### src/rtl/pipe_stage_reg.sv
// pipe_stage_reg: a pipeline stage register with a valid/ready handshake.
// Two entries (main + skid) keep in_ready registered while still sustaining
// one word per cycle. The stage also supports a synchronous flush and counts
// stalled cycles in a saturating counter.
module pipe_stage_reg #(
  parameter int               WIDTH     = 32,
  parameter int               FIELDS    = 2,
  parameter logic [WIDTH-1:0] RST_VAL   = '0,
  parameter int               CNT_WIDTH = 16
) (
  input  logic                      clk,
  input  logic                      rst,
  input  logic                      in_valid,
  output logic                      in_ready,
  input  logic [WIDTH*FIELDS-1:0]   in_data,
  output logic                      out_valid,
  input  logic                      out_ready,
  output logic [WIDTH*FIELDS-1:0]   out_data,
  input  logic                      flush,
  output logic [CNT_WIDTH-1:0]      stall_cnt
);

  localparam int                   D        = WIDTH * FIELDS;
  localparam logic [D-1:0]         RST_WORD = {FIELDS{RST_VAL}};
  localparam logic [CNT_WIDTH-1:0] CNT_MAX  = '1;

  typedef enum logic [1:0] {
    EMPTY = 2'd0,
    FULL  = 2'd1,
    SKID  = 2'd2
  } state_t;

  state_t       state;
  logic [D-1:0] main_q;
  logic [D-1:0] skid_q;
  logic         in_xfer;
  logic         out_xfer;

  assign in_xfer  = in_valid & in_ready;
  assign out_xfer = out_valid & out_ready;
  assign out_data = main_q;

  // Handshake FSM: moves words through main/skid and registers in_ready/out_valid.
  // NOTE: every register here uses non-blocking assignment, so all of the
  // branches read the pre-edge values of state, main_q and skid_q.
  // NOTE: main_q and skid_q are reset (they are only two words, not a memory).
  // The reset value is visible on out_data, so it must be defined.
  always_ff @(posedge clk or negedge rst) begin
    if (!rst) begin
      state     <= EMPTY;
      main_q    <= RST_WORD;
      skid_q    <= RST_WORD;
      in_ready  <= 1'b1;
      out_valid <= 1'b0;
    end else if (flush) begin
      // Flush overrides everything else. Any word offered in this cycle is dropped.
      state     <= EMPTY;
      main_q    <= RST_WORD;
      skid_q    <= RST_WORD;
      in_ready  <= 1'b1;
      out_valid <= 1'b0;
    end else begin
      case (state)
        EMPTY: begin
          if (in_xfer) begin
            main_q    <= in_data;
            state     <= FULL;
            out_valid <= 1'b1;
          end
        end
        FULL: begin
          if (in_xfer && out_xfer) begin
            main_q <= in_data;
          end else if (in_xfer) begin
            // Downstream is stalled. Park the new word in skid and close the input.
            skid_q   <= in_data;
            state    <= SKID;
            in_ready <= 1'b0;
          end else if (out_xfer) begin
            state     <= EMPTY;
            out_valid <= 1'b0;
          end
        end
        SKID: begin
          if (out_xfer) begin
            main_q   <= skid_q;
            state    <= FULL;
            in_ready <= 1'b1;
          end
        end
        default: begin
          state     <= EMPTY;
          in_ready  <= 1'b1;
          out_valid <= 1'b0;
        end
      endcase
    end
  end

  // Stall counter: counts cycles where a valid word is blocked. It saturates,
  // and only reset clears it (flush does not).
  always_ff @(posedge clk or negedge rst) begin
    if (!rst) begin
      stall_cnt <= '0;
    end else if (out_valid && !out_ready && (stall_cnt != CNT_MAX)) begin
      stall_cnt <= stall_cnt + 1'b1;
    end
  end

endmodule
### config.mk
export PLATFORM = ihp-sg13g2
export DESIGN_NAME = pipe_stage_reg
export DESIGN_NICKNAME = d
export VERILOG_FILES = /design/src/rtl/pipe_stage_reg.sv
export SDC_FILE = /design/constraint.sdc
export NUM_CORES = 1
export LEC_CHECK = 0
export BUFFER_PORTS_ARGS = -buffer_cell sg13g2_buf_4
export CAP_MARGIN = 25
export CORE_ASPECT_RATIO = 0.8
export CORE_UTILIZATION = 45
export DETAILED_ROUTE_END_ITERATION = 7
export GPL_ROUTABILITY_DRIVEN = 0
export PLACE_DENSITY_LB_ADDON = 0.2
export SLEW_MARGIN = 15
export SYNTH_ARGS = -nofsm -noshare
export SYNTH_HDL_FRONTEND = slang
export SYNTH_SLANG_ARGS = --single-unit
### constraint.sdc
create_clock -name clk -period 1.2 [get_ports clk]
set_input_delay 0.12 -clock clk [delete_from_list [all_inputs] [get_ports clk]]
set_output_delay 0.12 -clock clk [all_outputs]
set_load 0.005 [all_outputs]
### ihp-sg13g2_excerpts/config.mk
# Some lines of ihp-sg13g2/config.mk
# The design's config.mk overrides what is set with ?=.
export DONT_USE_CELLS += \
sg13g2_lgcp_1 \
sg13g2_sighold \
sg13g2_slgcp_1 \
sg13g2_dfrbp_2
export CORE_MARGIN ?= 17.5
export PLACE_DENSITY ?= 0.65
export MIN_ROUTING_LAYER    ?= Metal2
export MAX_ROUTING_LAYER    ?= Metal5
### ihp-sg13g2_excerpts/tech.lef
# Some lines of ihp-sg13g2/lef/sg13g2_tech.lef
LAYER Metal2
  TYPE ROUTING ;
  DIRECTION VERTICAL ;
  PITCH 0.48 ;
  WIDTH 0.20 ;
END Metal2
LAYER Metal3
  TYPE ROUTING ;
  DIRECTION HORIZONTAL ;
  PITCH 0.42 ;
  WIDTH 0.20 ;
END Metal3
LAYER Metal4
  TYPE ROUTING ;
  DIRECTION VERTICAL ;
  PITCH 0.48 ;
  WIDTH 0.20 ;
END Metal4
LAYER Metal5
  TYPE ROUTING ;
  DIRECTION HORIZONTAL ;
  PITCH 0.42 ;
  WIDTH 0.20 ;
END Metal5
# Some lines of ihp-sg13g2/lef/sg13g2_stdcell.lef
SITE CoreSite
  CLASS CORE ;
  SIZE 0.48 BY 3.78 ;
END CoreSite
### ihp-sg13g2_excerpts/setRC.tcl
# Some lines of ihp-sg13g2/setRC.tcl
# Resistance in kohm and capacitance in pF, per um of wire. Final timing uses extracted values instead.
set_layer_rc -layer Metal2 -resistance 2.53519E-03 -capacitance 1.69121E-04
set_layer_rc -layer Metal3 -resistance 1.54329E-03 -capacitance 1.82832E-04
set_layer_rc -layer Metal4 -resistance 6.31424E-04 -capacitance 1.66454E-04
set_layer_rc -layer Metal5 -resistance 6.84051E-04 -capacitance 8.57431E-05
set_wire_rc -signal -resistance 2.07259E-03 -capacitance 1.73072E-04
set_wire_rc -clock -resistance 2.48603E-03 -capacitance 1.44812E-04
### ihp-sg13g2_excerpts/cells.lib
/* Parts of the Liberty data used for synthesis and timing (excerpt, values as in the source). It
   holds, for a selection of cell families, the type with the most instances after synthesis of the
   first run. Some cells of the worst setup path after synthesis of the first run are included.
   Delay tables are given for some arcs of that path, cut to the rows and columns near its slews and
   loads. Of an arc's conditions, only those that set its delay on the path are kept. The other
   tables are samples, cut to their first index points. Other cells, attributes and tables are
   omitted. */
/* ihp-sg13g2/lib/sg13g2_stdcell_typ_1p20V_25C.lib */
library (sg13g2_stdcell_typ_1p20V_25C) {
  delay_model : table_lookup;
  capacitive_load_unit (1,pf);
  leakage_power_unit : "1pW";
  time_unit : "1ns";
  voltage_unit : "1V";
  nom_temperature : 25;
  nom_voltage : 1.2;
  operating_conditions (sg13g2_stdcell_typ_1p20V_25C) {
    process : 1;
    temperature : 25;
    voltage : 1.2;
  }
  power_lut_template (POWER_7x7ds1) {
    variable_1 : input_transition_time;
    variable_2 : total_output_net_capacitance;
  }
  lu_table_template (TIMING_DELAY_7x7ds1) {
    variable_1 : input_net_transition;
    variable_2 : total_output_net_capacitance;
  }
  power_lut_template (passive_POWER_7x1ds1) {
    variable_1 : input_transition_time;
  }
  cell (sg13g2_a21oi_1) {
    area : 9.072;
    cell_leakage_power : 114.477;
    pin (Y) {
      direction : "output";
      function : "!((A1*A2)+B1)";
    }
    pin (A1) {
      direction : "input";
      capacitance : 0.00301392;
    }
    pin (A2) {
      direction : "input";
      capacitance : 0.00304949;
    }
    pin (B1) {
      direction : "input";
      capacitance : 0.00287829;
    }
  }
  cell (sg13g2_buf_1) {
    area : 7.2576;
    pin (X) {
      direction : "output";
      function : "A";
      timing () {
        related_pin : "A";
        timing_sense : positive_unate;
        timing_type : combinational;
        cell_fall (TIMING_DELAY_7x7ds1) {
          index_1 ("0.0186, 0.0966");
          index_2 ("0.001, 0.0234");
          values ( \
            "0.0526983, 0.107891", \
            "0.0854813, 0.142136" \
          );
        }
      }
    }
    pin (A) {
      direction : "input";
      capacitance : 0.00226339;
    }
  }
  cell (sg13g2_dfrbpq_1) {
    area : 48.9888;
    cell_leakage_power : 510.516;
    pin (Q) {
      direction : "output";
      function : "IQ";
      timing () {
        related_pin : "CLK";
        timing_sense : non_unate;
        timing_type : rising_edge;
        cell_rise (TIMING_DELAY_7x7ds1) {
          index_1 ("0.0186, 0.0966");
          index_2 ("0.001, 0.0234");
          values ( \
            "0.156312, 0.221556", \
            "0.193883, 0.259702" \
          );
        }
      }
    }
    pin (CLK) {
      direction : "input";
      capacitance : 0.00276968;
      internal_power () {
        rise_power (passive_POWER_7x1ds1) {
          index_1 ("0.0186, 0.0966");
          values ( \
            "0.0110468, 0.0106605" \
          );
        }
      }
    }
    pin (D) {
      direction : "input";
      capacitance : 0.00141962;
    }
    pin (RESET_B) {
      direction : "input";
      capacitance : 0.00508666;
    }
    ff (IQ,IQN) {
      clear : "RESET_B'";
      clocked_on : "CLK";
      next_state : "D";
    }
  }
  cell (sg13g2_mux2_2) {
    area : 19.9584;
    pin (X) {
      direction : "output";
      function : "(!S*A0)+(S*A1)";
      timing () {
        related_pin : "S";
        timing_sense : negative_unate;
        timing_type : combinational;
        when : "(A0 * !A1)";
        cell_fall (TIMING_DELAY_7x7ds1) {
          index_1 ("0.174, 0.3294");
          index_2 ("0.001, 0.0468, 0.078");
          values ( \
            "0.214624, 0.293276, 0.331283", \
            "0.245266, 0.323874, 0.36169" \
          );
        }
      }
    }
    pin (A0) {
      direction : "input";
      capacitance : 0.00277208;
    }
    pin (A1) {
      direction : "input";
      capacitance : 0.00287527;
    }
    pin (S) {
      direction : "input";
      capacitance : 0.00504218;
    }
  }
  cell (sg13g2_nand2_1) {
    area : 7.2576;
    cell_leakage_power : 81.2456;
    pin (Y) {
      direction : "output";
      function : "!(A*B)";
      internal_power () {
        related_pin : "B";
        rise_power (POWER_7x7ds1) {
          index_1 ("0.0186, 0.0966");
          index_2 ("0.001, 0.0234, 0.039");
          values ( \
            "0.00191815, 0.00206323, 0.00203896", \
            "0.00176814, 0.00192937, 0.00193448" \
          );
        }
      }
    }
    pin (A) {
      direction : "input";
      capacitance : 0.00288593;
    }
    pin (B) {
      direction : "input";
      capacitance : 0.00297812;
    }
  }
  cell (sg13g2_nand4_1) {
    area : 10.8864;
    pin (Y) {
      direction : "output";
      function : "!(A*B*C*D)";
      timing () {
        related_pin : "B";
        timing_sense : negative_unate;
        timing_type : combinational;
        cell_fall (TIMING_DELAY_7x7ds1) {
          index_1 ("0.0186, 0.0966, 0.174");
          index_2 ("0.001, 0.0234");
          values ( \
            "0.0712232, 0.249198", \
            "0.0971045, 0.281225", \
            "0.115536, 0.311595" \
          );
        }
      }
    }
    pin (A) {
      direction : "input";
      capacitance : 0.00287103;
    }
    pin (B) {
      direction : "input";
      capacitance : 0.00301034;
    }
    pin (C) {
      direction : "input";
      capacitance : 0.00302907;
    }
    pin (D) {
      direction : "input";
      capacitance : 0.00299934;
    }
  }
  cell (sg13g2_nor4_1) {
    area : 10.8864;
    pin (Y) {
      direction : "output";
      function : "!(A+B+C+D)";
      timing () {
        related_pin : "B";
        timing_sense : negative_unate;
        timing_type : combinational;
        cell_rise (TIMING_DELAY_7x7ds1) {
          index_1 ("0.0186, 0.0966");
          index_2 ("0.001, 0.0234, 0.039");
          values ( \
            "0.110973, 0.377816, 0.561058", \
            "0.136035, 0.404107, 0.587948" \
          );
        }
      }
    }
    pin (A) {
      direction : "input";
      capacitance : 0.00298675;
    }
    pin (B) {
      direction : "input";
      capacitance : 0.003003;
    }
    pin (C) {
      direction : "input";
      capacitance : 0.00297233;
    }
    pin (D) {
      direction : "input";
      capacitance : 0.00283259;
    }
  }
}
======== Cells and area after synthesis of the first run, for the excerpt's cell types ========
instances and area
  cell type         number  area of all instances (sq um)
  nand2_1           265     1923.3
  dfrbpq_1          148     7250.3
  a21oi_1           142     1288.2
  buf_1             26      188.7
  nand4_1           3       32.7
  nor4_1            2       21.8
  mux2_2            1       20.0
  other types (23)  157     2130.1
  total             744     12855.0

======== Worst setup path after synthesis of the first run, arc by arc ========
No wires, ideal clock.
launch
  kind .................................... reg2reg
  clock arrival at the launching flip-flop .. 0.0000 ns
arc by arc
  cell type  timing arc  edges       input transition (ns)  fanout  load capacitance (pF)  arc delay (ns)
  dfrbpq_1   CLK->Q      rise->rise  0.0000                 5       0.0196                 0.2013
  nand4_1    B->Y        rise->fall  0.0883                 2       0.0082                 0.1534
  or2_1      A->X        fall->fall  0.1319                 1       0.0022                 0.1351
  buf_1      A->X        fall->fall  0.0275                 4       0.0122                 0.0841
  nor4_1     B->Y        fall->rise  0.0472                 2       0.0079                 0.2030
  mux2_2     S->X        rise->fall  0.1952                 1       0.0014                 0.2196
end of the path
  data arrival time ....................... 0.9964 ns
  data required time ...................... 1.0769 ns
  setup slack ............................. 0.0805 ns

==> results of run 1 <==
kinds of logic (layout without fill, tap and decap cells):
group / count (synthesis) / after routing / synth area share
and+or+nand+nor: 309 / 309 / 0.1845
AOI/OAI and AO/OA: 150 / 150 / 0.1067
muxes: 67 / 67 / 0.09471
DFF: 148 / 148 / 0.5640
xor gates and xnor gates: 5 / 5 / 0.005646
buffers and inverters: 65 / 418 / 0.04446
cell usage after synthesis:
cell type / count / share of area
a21o_1: 3 / 0.0030
a21oi_1: 142 / 0.10
and2_1: 4 / 0.0028
and3_1: 2 / 0.0020
and4_1: 3 / 0.0034
buf_1: 26 / 0.015
buf_2: 22 / 0.016
buf_4: 8 / 0.0090
buf_8: 1 / 0.0018
dfrbpq_1: 148 / 0.56
inv_1: 8 / 0.0034
mux2_1: 66 / 0.093
mux2_2: 1 / 0.0016
nand2_1: 265 / 0.15
nand2b_1: 2 / 0.0014
nand2b_2: 1 / 0.0011
nand3_1: 5 / 0.0035
nand3b_1: 2 / 0.0020
nand4_1: 3 / 0.0025
nor2_1: 8 / 0.0045
nor2b_1: 3 / 0.0021
nor2b_2: 1 / 0.00099
nor3_1: 5 / 0.0035
nor4_1: 2 / 0.0017
nor4_2: 1 / 0.0017
o21ai_1: 5 / 0.0035
or2_1: 1 / 0.00071
or2_2: 1 / 0.00085
xnor2_1: 2 / 0.0023
xor2_1: 3 / 0.0034
critical path: cells and delay by family, from the launching register on:
kind                   cells  cell delay [ns]
AOI/OAI and AO/OA          2             0.27
buffers and inverters      3             0.27
DFF                        1             0.18
muxes                      1             0.16
and+or+nand+nor            1             0.12
cell type report:
type                       count  area, um2
clock buffer                  49       1504
clock inverter                12      65.32
fill                        1267       9306
inverter                       8      43.55
multi-input combinational    531       5057
sequential                   148       7258
timing repair buffer         349       4576
per-stage QoR:
stage               area (um2)  total power [uW]  setup TNS [ns]
floorplan                12860              8163               0
global placement         15570              9058               0
CTS                      18250             14960               0
finish                   18500             14980               0
global route             18500             15440         -0.1851
detailed placement       15610              9111          -3.136
registers in the layout (all words and copies together) (netlist names):
signal,flops
out_valid,1
stall_cnt,16
state,2
skid_q,64
out_data,64
in_ready,1
worst max path at each step:
| stage | from | to | slack [ns] | cells past startpoint |
|---|---|---|---|---|
| after floorplan | stall_cnt[6]$_DFFE_PN0P_ | stall_cnt[14]$_DFFE_PN0P_ | 0.08 | 5 |
| after global placement | in_valid | skid_q[18]$_DFFE_PN0P_ | 0.04 | 7 |
| after detailed placement | out_valid$_DFFE_PN0P_ | out_data[12]$_DFFE_PN0P_ | -0.14 | 7 |
| after CTS | state[0]$_DFFE_PN0P_ | skid_q[20]$_DFFE_PN0P_ | 0.002 | 6 |
| after global routing | stall_cnt[8]$_DFFE_PN0P_ | stall_cnt[14]$_DFFE_PN0P_ | -0.03 | 4 |
| final | in_ready$_DFFE_PN1P_ | out_data[44]$_DFFE_PN0P_ | 0.07 | 7 |
routing by layer:
metal,vias to the layer above,global-route usage,routed length (um)
Metal3,130,0.1428,12420
Metal4,0,0.0002169,627
Metal2,2910,0.2286,15210
Metal5,-,0,0
Metal1,3289,-,-
repair_timing:
| action | CTS | global route |
|---|---|---|
| hold buffers | 64 | 0 |
| endpoints found under the setup margin | 33 | 106 |
| pin swaps | 2 | 7 |
| gates resized for setup | 10 | 23 |
| endpoints found under the hold margin | 64 | 0 |
| setup buffers | 0 | 15 |
power by group:
group	total, uW	switching, uW	internal [uW]
clock network	5710	1730	3980
logic	1790	717	1070
registers	7480	204	7270
total	15000	2650	12300
==> impl_metrics.py, run 1 <==
metrics = {
    "place": {
        "place_ws_ns": -0.1364,
        "dp_cells": 957,
        "numPortBuffers": 150,
        "hpwlAfterDp_um": 20730,
    },
    "yosys": {
        "synthDistinctLibCells": 30,
        "seq_area_frac_synth": 0.5640,
        "ys.warnings.count": 1,
        "ys_ff_latch": 148,
        "syn_area_mm2": 0.01286,
        "syn_area_per_cell_um2": 17.28,
        "synth_nets": 813,
        "netlist_instances": 744,
    },
    "run_status": {
        "violations": "fanout limit",
        "status": "finished with violations",
    },
    "routing": {
        "vias": 6329,
        "drc_errors": 0,
        "ant_nets": 0,
        "drt_iter0_markers": 331,
        "routedWlPerCell_um": 25.75,
        "drt-pass1-iter-count": 4,
        "vias_per_cell": 5.769,
        "wl_um": 28250,
    },
    "clock_tree": {
        "insertion_delay_ns": 0.37,
        "cts_tree": "done",
        "path_clk_slew_ns": 0.02,
        "cts_buffers": 49,
        "clockRootBuffer": "buf_8",
        "cts_sinks": 148,
        "htree_levels": 5,
        "cts_buffer_depth": 3,
    },
    "sta": {
        "period_minus_slack_ns": 1.133,
        "finalSetupViolations": 0,
        "relSlewSlack": 0.9075,
        "fin_crit_sh": 0.9442,
        "drv_fanout": 1,
        "fmax_mhz": 882.6,
        "worst_hold_slack_ns": 0.03405,
        "grt_setup_unrepaired": "yes",
        "slew_viol_final": 0,
        "setup_slack_ns": 0.06697,
        "finalHoldViolCount": 0,
        "tightest_slew_ns": 0.2320,
        "skew_ns": 0.007459,
    },
    "critical_path": {
        "r2r_start": "in_ready$_DFFE_PN1P_",
        "worstPathRequired_ns": 1.45,
        "critPathMostFrequentCell": "buf_16",
        "critical_path_class": "register to register",
        "cp_max_fo": 8,
        "crit_chain": "nand2b_2 -> o21ai_1 -> a21o_1 -> buf_2 -> buf_16 -> buf_16 -> mux2_1",
        "rrSetupSlack_ns": 0.07,
        "worstPathArrival_ns": 1.38,
        "max_stage_delay_ns": 0.18,
        "start_kind": "register",
        "rr_endpoint": "out_data[44]$_DFFE_PN0P_",
        "critPathCaptureType": "register",
        "reg2reg_depth": 7,
        "cp_slowest_cell": "dfrbpq_2",
    },
    "die": {
        "n_tap_cell": 0,
        "dieArea_mm2": 0.04170,
        "rows": 39,
        "fp.dieW_um": 224.0,
        "fp.dieH_um": 186.2,
        "core_area_mm2": 0.02781,
        "initial_core_util": 0.4623,
        "num_io_pins": 151,
    },
    "layout": {
        "finalNetCount": 1156,
        "stdcell_count": 1097,
        "n_antenna_cell": 0,
        "drive_gt1_frac": 0.2397,
        "final_core_util": 0.6654,
        "mostFrequentLayoutCell": "nand2_1",
        "area_growth_pct": 43.94,
        "layout_common_cells": "nand2_1 (264), buf_4 (158), dfrbpq_1 (144)",
    },
    "worst_hold_path": {
        "hold_class": "input pin to register",
        "min-delay-start": "out_ready",
        "holdPathEnd": "state[1]$_DFFE_PN0P_",
        "min_path_cells": 3,
    },
    "power_and_ir_drop": {
        "p_leak_uw": 0.7531,
        "ir_drop_mv": 21.92,
        "power.density_mw_per_mm2": 809.3,
    },
    "global_routing": {
        "grt.overflow.total": 0,
        "grt_antenna_before_repair": 0,
        "grt_pass1_wl_um": 44080,
        "grt_pass1_vias": 6624,
        "track_usage": 0.09021,
        "grt_max_degree": 17,
    },
    "flow_run": {
        "drv_cap": 0,
    },
}
Note: power is estimated with default switching activity, not from simulation.
==> run 2, diff against run 1 <==
--- a/config.mk
+++ b/config.mk
@@ -7,7 +7,7 @@
 export LEC_CHECK = 0
 export BUFFER_PORTS_ARGS = -buffer_cell sg13g2_buf_4
 export CAP_MARGIN = 25
-export CORE_ASPECT_RATIO = 0.8
+export CORE_ASPECT_RATIO = 0.5
 export CORE_UTILIZATION = 45
 export DETAILED_ROUTE_END_ITERATION = 7
 export GPL_ROUTABILITY_DRIVEN = 0
==> impl_metrics.py, run 2 (synthesis results as in run 1) <==
metrics = {
    "run_status": {
        "status": "finished with violations",
        "violations": "fanout limit",
    },
    "clock_tree": {
        "cts_buffer_depth": 3,
        "htree_levels": 5,
        "insertion_delay_ns": 0.36,
        "cts_tree": "done",
        "cts_buffers": 49,
        "clockRootBuffer": "buf_8",
        "path_clk_slew_ns": 0.03,
        "cts_sinks": 148,
    },
    "place": {
        "dp_cells": 965,
        "hpwlAfterDp_um": 20570,
        "numPortBuffers": 150,
    },
    "power_and_ir_drop": {
        "switching_share": 0.1760,
        "power.density_mw_per_mm2": 811.5,
        "p_comb_frac": 0.116,
        "clock_power_share": 0.383,
        "ir_drop_mv": 19.01,
        "p_leak_uw": 0.7598,
        "power.internal_uw": 12280,
        "p_switching_uw": 2624,
        "fin_total_pwr_uw": 14910,
        "power_frac_seq": 0.501,
    },
    "layout": {
        "mostFrequentLayoutCell": "nand2_1",
        "n_antenna_cell": 0,
        "area_growth_pct": 42.91,
        "nFillCells": 1346,
        "layout_common_cells": "nand2_1 (265), buf_4 (167), dfrbpq_1 (147)",
        "stdcell_count": 1091,
        "final_core_util": 0.6572,
        "finalNetCount": 1150,
        "drive_gt1_frac": 0.2401,
    },
    "routing": {
        "routedWlPerCell_um": 25.12,
        "top_layer": "Metal4",
        "dr_wl_metal4_um": 355,
        "ant_nets": 0,
        "drt_iter0_markers": 335,
        "dr_wl_metal3_um": 10910,
        "wl_metal2_um": 16140,
        "drt-pass1-iter-count": 6,
        "wl_um": 27410,
        "vias_per_cell": 5.632,
        "drc_errors": 0,
        "vias": 6144,
    },
    "sta": {
        "finalHoldViolCount": 0,
        "tightest_slew_ns": 0.2395,
        "slew_viol_final": 0,
        "drv_fanout": 1,
        "fin_crit_sh": 0.9581,
        "skew_ns": 0.006751,
        "period_minus_slack_ns": 1.150,
        "finalSetupViolations": 0,
        "fin_tns_setup_ns": 0,
        "relSlewSlack": 0.9045,
        "fmax_mhz": 869.8,
    },
    "critical_path": {
        "max_stage_delay_ns": 0.18,
        "cp_slowest_cell": "dfrbpq_1",
        "critPathCaptureType": "register",
        "cp_top_family": "compound AO/OA/AOI/OAI gates",
        "critical_path_class": "register to register",
        "rrSetupSlack_ns": 0.05,
        "worst-path-buf-inv": 2,
        "r2r_start": "in_ready$_DFFE_PN1P_",
        "crit_chain": "nand2b_2 -> o21ai_1 -> a21o_2 -> buf_2 -> buf_4 -> mux2_1",
        "cp_max_fo": 8,
        "start_kind": "register",
        "rr_endpoint": "out_data[35]$_DFFE_PN0P_",
        "reg2reg_depth": 6,
        "worstPathArrival_ns": 1.39,
        "worstPathRequired_ns": 1.44,
    },
    "global_routing": {
        "grt.overflow.total": 0,
        "track_usage": 0.08574,
        "grt_max_degree": 17,
        "grt_antenna_before_repair": 0,
        "grt_pass1_vias": 6590,
        "grt_pass1_wl_um": 44170,
    },
    "worst_hold_path": {
        "min-delay-start": "flush",
        "hold_class": "input pin to register",
        "holdPathEnd": "skid_q[20]$_DFFE_PN0P_",
        "min_path_cells": 3,
    },
    "die": {
        "core_area_mm2": 0.02795,
        "n_tap_cell": 0,
        "num_io_pins": 151,
        "initial_core_util": 0.4599,
        "fp.dieH_um": 154.5,
        "fp.dieW_um": 274.0,
        "dieArea_mm2": 0.04234,
        "rows": 31,
    },
    "flow_run": {
        "drv_cap": 0,
    },
}
==> run 2: cell types whose count changed in the layout (fill, tap and decap cells not counted) <==
cell	delta
buf_1	-7
nand2b_1	-1
buf_4	+9
dfrbpq_2	-3
buf_8	-2
a21o_2	+1
a21o_1	-1
nand2_1	+1
buf_16	-3
nand2_2	-1
buf_2	-3
nand2b_2	+1
dfrbpq_1	+3
==> run 2: worst max-delay path by stage <==
stage                        startpoint                        end  slack [ns]  cells after the start
2_1_floorplan  stall_cnt[6]$_DFFE_PN0P_  stall_cnt[14]$_DFFE_PN0P_        0.08                      5
3_3_place_gp       state[1]$_DFFE_PN0P_     skid_q[55]$_DFFE_PN0P_        0.03                      7
3_5_place_dp       state[1]$_DFFE_PN0P_     skid_q[23]$_DFFE_PN0P_       -0.05                      7
4_1_cts            state[1]$_DFFE_PN0P_     skid_q[18]$_DFFE_PN0P_     -0.0009                      7
5_1_grt            state[1]$_DFFE_PN0P_   out_data[49]$_DFFE_PN0P_       -0.01                      7
6_report           in_ready$_DFFE_PN1P_   out_data[35]$_DFFE_PN0P_        0.05                      6
==> run 2: power groups by stage <==
stage               logic, uW  registers, uW  clock network, uW
finish                   1730           7470               5710
global route             1890           7510               6000
CTS                      1730           7470               5760
detailed placement       1580           7520                  0
global placement         1560           7510                  0
floorplan                 691           7470                  0
==> run 2: final cells by class <==
| cell class | count | area, um2 | area share |
|---|---|---|---|
| clock inverters | 12 | 65.32 | 0.003556 |
| inverters | 8 | 43.55 | 0.002370 |
| repair buffers | 343 | 4445 | 0.2420 |
| flip-flops and latches | 148 | 7252 | 0.3948 |
| clock buffers | 49 | 1504 | 0.08188 |
| multi-input cells | 531 | 5060 | 0.2755 |
==> run 2: worst register-to-register path, stage delays in order, from the launching register on <==
cell,delay (ns)
dfrbpq_1,0.18
nand2b_2,0.12
o21ai_1,0.13
a21o_2,0.17
buf_2,0.12
buf_4,0.15
mux2_1,0.18
==> run 2: metrics by stage <==
stage / setup slack (ns) / hold slack (ns) / area [um2]
after global placement: 0.03323 / 0.2842 / 15650
after detailed placement: -0.04840 / 0.2861 / 15650
after floorplan: 0.08054 / 0.2170 / 12860
final: 0.05025 / 0.03228 / 18370
after global routing: -0.01122 / 0.04735 / 18370
after CTS: -0.0009440 / 0.01780 / 18290
==> run 2: timing repair <==
action / 4_1_cts / 5_1_grt
setup endpoints to repair: 20 / 113
hold endpoints to repair: 64 / 0
hold buffers: 64 / 0
cloned: 0 / 0
resized for setup: 6 / 17
pin swaps: 1 / 2
setup buffers: 0 / 1
==> run 2: per-layer routing <==
layer / vias up / global-route usage
Metal5: - / 0
Metal3: 75 / 0.1234
Metal2: 2789 / 0.2330
Metal1: 3280 / -
Metal4: 0 / 0.0001042
